### src/rtl/mem_bus_arbiter.sv
// mem_bus_arbiter: shares one main-memory block port between I-cache refill and D-cache miss/write-back.
// Define MEM_ARB_FAIRNESS_EN to cap consecutive D grants while the I-side waits.
module mem_bus_arbiter #(
    parameter int ADDR_WIDTH   = 28,
    parameter int DATA_WIDTH   = 128,
    parameter int MAX_D_STREAK = 4
) (
    input  logic                  CLK,
    input  logic                  RESET,
    input  logic                  I_READ,
    input  logic [ADDR_WIDTH-1:0] I_ADDRESS,
    output logic [DATA_WIDTH-1:0] I_READDATA,
    output logic                  I_BUSYWAIT,
    input  logic                  D_READ,
    input  logic                  D_WRITE,
    input  logic [ADDR_WIDTH-1:0] D_ADDRESS,
    input  logic [DATA_WIDTH-1:0] D_WRITEDATA,
    output logic [DATA_WIDTH-1:0] D_READDATA,
    output logic                  D_BUSYWAIT,
    output logic                  MEM_READ,
    output logic                  MEM_WRITE,
    output logic [ADDR_WIDTH-1:0] MEM_ADDRESS,
    output logic [DATA_WIDTH-1:0] MEM_WRITEDATA,
    input  logic [DATA_WIDTH-1:0] MEM_READDATA,
    input  logic                  MEM_BUSYWAIT
);
    typedef enum logic [1:0] {IDLE, SERVE_I, SERVE_D, RELEASE} state_e;

    if (MAX_D_STREAK < 1) begin : g_bad_streak
        $error("MAX_D_STREAK must be at least 1");
    end

    state_e                state_q, state_d;
    logic                  started_q, started_d;
    logic                  rel_d_q, rel_d_d;
    logic [DATA_WIDTH-1:0] i_rdata_q, i_rdata_d, d_rdata_q, d_rdata_d;
    logic                  d_req, serve_i, serve_d, done, i_done, d_done, grant_i;

    assign d_req   = D_READ | D_WRITE;
    assign serve_i = state_q == SERVE_I;
    assign serve_d = state_q == SERVE_D;
    assign done    = started_q && !MEM_BUSYWAIT;
    assign i_done  = serve_i && I_READ && done;
    assign d_done  = serve_d && d_req && done;

`ifdef MEM_ARB_FAIRNESS_EN
    localparam int SW = $clog2(MAX_D_STREAK + 1);
    logic [SW-1:0] streak_q, streak_d;
    assign grant_i  = I_READ && (!d_req || streak_q == SW'(MAX_D_STREAK));
    assign streak_d = i_done ? '0 : d_done ? (I_READ ? streak_q + 1'b1 : '0) : streak_q;
    always_ff @(posedge CLK or negedge RESET) begin
        if (!RESET) streak_q <= '0;
        else        streak_q <= streak_d;
    end
`else
    assign grant_i = I_READ && !d_req;
`endif

    always_ff @(posedge CLK or negedge RESET) begin
        if (!RESET) begin
            state_q   <= IDLE;
            started_q <= 1'b0;
            rel_d_q   <= 1'b0;
            i_rdata_q <= '0;
            d_rdata_q <= '0;
        end else begin
            state_q   <= state_d;
            started_q <= started_d;
            rel_d_q   <= rel_d_d;
            i_rdata_q <= i_rdata_d;
            d_rdata_q <= d_rdata_d;
        end
    end

    // A request dropped mid-serve is illegal; abandon it without a RELEASE cycle.
    always_comb begin
        state_d   = state_q;
        started_d = started_q;
        rel_d_d   = rel_d_q;
        i_rdata_d = i_rdata_q;
        d_rdata_d = d_rdata_q;
        case (state_q)
            IDLE:    state_d = grant_i ? SERVE_I : d_req ? SERVE_D : IDLE;
            SERVE_I: begin
                started_d = I_READ && !done;
                if (!I_READ) state_d = IDLE;
                else if (done) begin
                    state_d   = RELEASE;
                    rel_d_d   = 1'b0;
                    i_rdata_d = MEM_READDATA;
                end
            end
            SERVE_D: begin
                started_d = d_req && !done;
                if (!d_req) state_d = IDLE;
                else if (done) begin
                    state_d   = RELEASE;
                    rel_d_d   = 1'b1;
                    d_rdata_d = D_WRITE ? d_rdata_q : MEM_READDATA;
                end
            end
            default: state_d = IDLE;
        endcase
    end

    assign MEM_READ      = serve_i ? I_READ : serve_d && D_READ && !D_WRITE;
    assign MEM_WRITE     = serve_d && D_WRITE;
    assign MEM_ADDRESS   = serve_i ? I_ADDRESS : serve_d ? D_ADDRESS : '0;
    assign MEM_WRITEDATA = serve_d ? D_WRITEDATA : '0;
    assign I_READDATA    = i_rdata_q;
    assign D_READDATA    = d_rdata_q;
    // Only the side just released sees busywait low in RELEASE; the other keeps stalling.
    assign I_BUSYWAIT    = I_READ && !i_done && !(state_q == RELEASE && !rel_d_q);
    assign D_BUSYWAIT    = d_req && !d_done && !(state_q == RELEASE && rel_d_q);
endmodule

### config.mk
export PLATFORM = ihp-sg13g2
export DESIGN_NAME = mem_bus_arbiter
export DESIGN_NICKNAME = d
export VERILOG_FILES = /design/src/rtl/mem_bus_arbiter.sv
export SDC_FILE = /design/constraint.sdc
export NUM_CORES = 1
export LEC_CHECK = 0
export BUFFER_PORTS_ARGS = -buffer_cell sg13g2_buf_4
export CORE_AREA = 18 18 236 239
export DETAILED_ROUTE_END_ITERATION = 8
export DIE_AREA = 0 0 254 257
export HOLD_SLACK_MARGIN = 0.15
export PLACE_DENSITY = 0.89
export SYNTH_ARGS = -nofsm -noshare
export SYNTH_HDL_FRONTEND = slang
export SYNTH_SLANG_ARGS = --single-unit
### constraint.sdc
create_clock -name CLK -period 2 [get_ports CLK]
set_input_delay 0.2 -clock CLK [delete_from_list [all_inputs] [get_ports CLK]]
set_output_delay 0.2 -clock CLK [all_outputs]
set_load 0.1 [all_outputs]
======== Word level (Yosys, flattened, before mapping) ========
Cells that the tools add are included.
cells by class
  equal/unequal tests ..................... 7
  mux-type cells .......................... 16
  bitwise gates (word level) .............. 2
  reductions and logical operators ........ 31
operators with widths
  operator              count
  $mux W128             1
  $mux W28              2
  $logic_and A1 B1 Y1   17
  $mux W2               5
  $logic_not A1 Y1      9
  $pmux W2 S3           1
  $mux W1               5
  $reduce_and A5 Y1     1
  $eq A2 B2 Y1 const B  2
  $ne A2 B1 Y1 const B  2
  $ne A2 B2 Y1 const B  2
  $pmux W1 S2           2
  $reduce_and A4 Y1     1
  $reduce_and A3 Y1     1
  $eq A2 B1 Y1 const B  1
  $logic_not A2 Y1      1
  $reduce_bool A2 Y1    1
  $not A1 Y1            1
  $or A1 B1 Y1          1
storage, ports and cells
  flip-flop bits (word level) ............. 260
  input port bits ......................... 318
  output and inout bits ................... 416
  word-level logic and storage cells ...... 61

======== Logic depth before layout (Yosys ltp) ========
  depth in word-level cells ............... 6
  gate-level depth with buffers ........... 7
  gate-level depth less buffers ........... 3

======== Least setup slack after synthesis ========
No wires, ideal clock.
  kind .................................... reg2out
  start ................................... register state_q[1]
  end ..................................... output MEM_WRITEDATA[112]
  arrival ................................. 1.020 ns
  required time ........................... 1.800 ns
  setup slack ............................. 0.780 ns
  cell stages (with the launch flop) ...... 6
  buffers on the path ..................... 3
  cells stage by stage .................... dfrbpq_1 > nor2b_2 > buf_8 > buf_2 > buf_1 > and2_1
on the way
  cells in the longest elaborated chain, start to end .. 2
ends and longest elaborated chain
  what                      line  text
  start: declaration        33    state_e state_q, state_d;
  start signal: assignment  67    state_q <= state_d;
  $eq A2 B2 Y1              41    assign serve_d = state_q == SERVE_D;
  $mux W128                 109   assign MEM_WRITEDATA = serve_d ? D_WRITEDATA : '0;
  end: declaration          23    output logic [DATA_WIDTH-1:0] MEM_WRITEDATA,
No other way between the ends.

======== Worst setup path after layout ========
  start ................................... register state_q[1]
  end ..................................... output MEM_WRITEDATA[121]
Same word-level chain as after synthesis.

==> out/metrics.yaml <==
sta:
  period_share: 0.943
  worstMarginPinSlew_ns: 0.307
  fin_crit_ns: 1.89
  slew_headroom: 0.877
  slew_viol_final: 0
  tns_ns: 0
  hold_slack_ns: 0.225
  finalSetupViolCount: 0
  drv_fanout: 0
  max_freq_ghz: 0.530
  hold_viol: 0
  rsz0062_at_grt: "false"
  fin_skew_ns: 0.00816
clock_network:
  clk_latency_ns: 0.30
  root_buffer: "buf_8"
  clk_pin_slew_ns: 0.03
  cts_made_buffers: 42
  cts_max_level: 3
  clockBufferDepth: 3
  cts_tree: "built"
  cts_sinks: 260
logic_synthesis:
  ys_seq_elements: 260
  synth.distinct_cells: 23
  syn-instance-count: 788
  synth_comb_area_leader: "multiplexers"
  synthMuxAreaShare: 0.227
  synth_compound_area_frac: 0.0184
  yosys_warnings: 1
  synth_xor_area_frac: 0
  syn-num-nets: 1106
  syn_area_um2: 20500
  synth_simple_gate_area_frac: 0.0679
  syn_area_per_cell_um2: 26.0
  synth-seq-area-share: 0.622
placement:
  port_buffers: 733
  dpl_cell_area_um2: 30900
  gp_congestion: 0.783
  dp_hpwl_mm: 63.4
global_routing:
  grt_pass1_wl_mm: 112
  grt_start_max_net_pins: 9
  grt_overflow: 0
  grt_pass1_vias: 10900
  groute.usage.overall: 0.162
  antenna_found_initial: 0
route:
  drtIter0Drc: 897
  wire_per_inst_um: 46.8
  viasPerCell: 6.13
  drc: 0
  via_count: 10900
  drtPass1Iterations: 5
  drt-total-wl_mm: 83.0
  postRouteAntennaNets: 0
worst_setup_path:
  critPathSlowestCell: "dfrbpq_1"
  cp_num_buf_inv: 5
  cp-start-kind: "flip-flop"
  reg2reg_from: "state_q[1]"
  crit_type: "reg -> out"
  end_kind: "output port"
  rr_worst_depth: 6
  worst-path-max-fanout: 8
  cp.depth: 7
  r2r-end: "I_READDATA[93]"
  crit_arrival_ns: 1.69
  path_cells: "nor2b_2 > buf_2 > buf_1 > buf_2 > buf_1 > and2_1 > buf_4"
  r2r_slack_ns: 0.45
  slowest_delay_ns: 0.24
  required_ns: 1.80
  path_delay_family: "buffers and inverters"
final_layout:
  fin_nets: 2084
  final_common_cell: "buf_4"
  diodes: 0
  drive_gt1_frac: 0.451
  layout_common_cells: "buf_4, dfrbpq_1, mux2_1"
  synthToLayoutAreaGrowth_pct: 71.2
  fin_area_um2: 35100
run:
  cap_violations: 0
floorplanning:
  placementRows: 58
  die_w_um: 254
  core-area_um2: 47700
  die_area_um2: 65300
  ioPinCount: 734
  die_h_um: 257
  num_tap_cells: 0
  start_util: 0.430
min_path:
  min_path_cells: 4
  hp-class: "in -> reg"
  hold_path_end: "started_q"
  min_from: "MEM_BUSYWAIT"
power_and_ir_drop:
  p_clk_frac: 0.137
  p_per_area_nw_per_um2: 1010
  p_switching_w: 0.0165
  p_int_w: 0.0189
  seq_power_share: 0.335
  peakVddDrop_mv: 20.5
  swShare: 0.466
  comb_power_share: 0.528
  leakage_nw: 1260
status:
  status: "completed"
[synth_stat cells, drive strengths merged]
cell      n  area share
dfrbpq  260        0.62
mux2    256        0.23
and2    129       0.057
buf      53       0.057
inv      31      0.0082
a22oi    28       0.015
nand2b    6      0.0027
o21ai     6      0.0027
nand2     3      0.0011
nand3     3      0.0013
nor2b     3      0.0015
a21oi     2     0.00089
nand3b    2      0.0012
nor2      2     0.00071
and3      1     0.00062
nand4     1     0.00053
or2       1     0.00044
or4       1     0.00071
[power by group through the flow]
stage                     Combinational (W)  Sequential (W)  Clock (W)
after floorplan                     0.00441          0.0200          0
after global placement               0.0182          0.0116          0
after detailed placement             0.0184          0.0117          0
after CTS                            0.0186          0.0117    0.00481
after global routing                 0.0191          0.0120    0.00506
final                                0.0187          0.0119    0.00487
[worst register-to-register path, stage by stage, from the launching register on]
cell and delay (ns):
dfrbpq_1 0.24, buf_1 0.14, nand3b_1 0.10, or2_1 0.24, buf_2 0.20, buf_1 0.26, mux2_1 0.24
[layout make-up]
type | instances | area (µm²)
Clock inverter | 1 | 10.9
Inverter | 31 | 169
Fill cell | 1662 | 12600
Multi-Input combinational cell | 444 | 6410
Clock buffer | 49 | 2030
Timing Repair Buffer | 987 | 13700
Sequential cell | 260 | 12700
[per-layer routing]
metal   track usage  up-vias  wire length (µm)
Metal3        0.216      526             32200
Metal2        0.418     5453             43300
Metal1            -     4874                 -
Metal5     0.000947        -               251
Metal4       0.0419       16              7210
[cells by family after synthesis]
family                 count (synthesis)
AO/OA/AOI/OAI                         36
buffers and inverters                 84
flip-flops                           260
multiplexers                         256
AND/OR/NAND/NOR                      152
[per-stage QoR]
stage | cells | total power [W] | worst slack (ns) | utilization
after CTS | 1772 | 0.0351 | 0.0531 | 0.735
after global placement | 1593 | 0.0298 | 0.464 | 0.648
after floorplan | 788 | 0.0244 | 0.780 | -
final | 1772 | 0.0355 | 0.115 | 0.735
after global routing | 1772 | 0.0362 | 0.000637 | 0.735
after detailed placement | 1593 | 0.0300 | 0.390 | 0.648
[registers in the layout, summed over array words and instances, names as in the netlist]
register / flops
D_READDATA: 128
I_READDATA: 128
rel_d_q: 1
started_q: 1
state_q: 2
[worst max path at each step]
stage | startpoint | slack [ns] | end
final | state_q[1] | 0.11 | MEM_WRITEDATA[121]
after global routing | state_q[1] | 0.0006 | MEM_WRITEDATA[121]
after CTS | state_q[1] | 0.05 | MEM_WRITEDATA[12]
after detailed placement | state_q[1] | 0.39 | MEM_WRITEDATA[12]
after global placement | state_q[1] | 0.46 | MEM_WRITEDATA[109]
after floorplan | state_q[1] | 0.78 | MEM_WRITEDATA[112]
[what timing repair did]
item                                    in CTS  in global routing
setup buffers                                0                  0
gates resized for setup                      0                  3
hold buffers                               129                  0
endpoints found under the setup margin       0                 21
endpoints found under the hold margin      257                  0
Power figures use the tool's default switching activity.
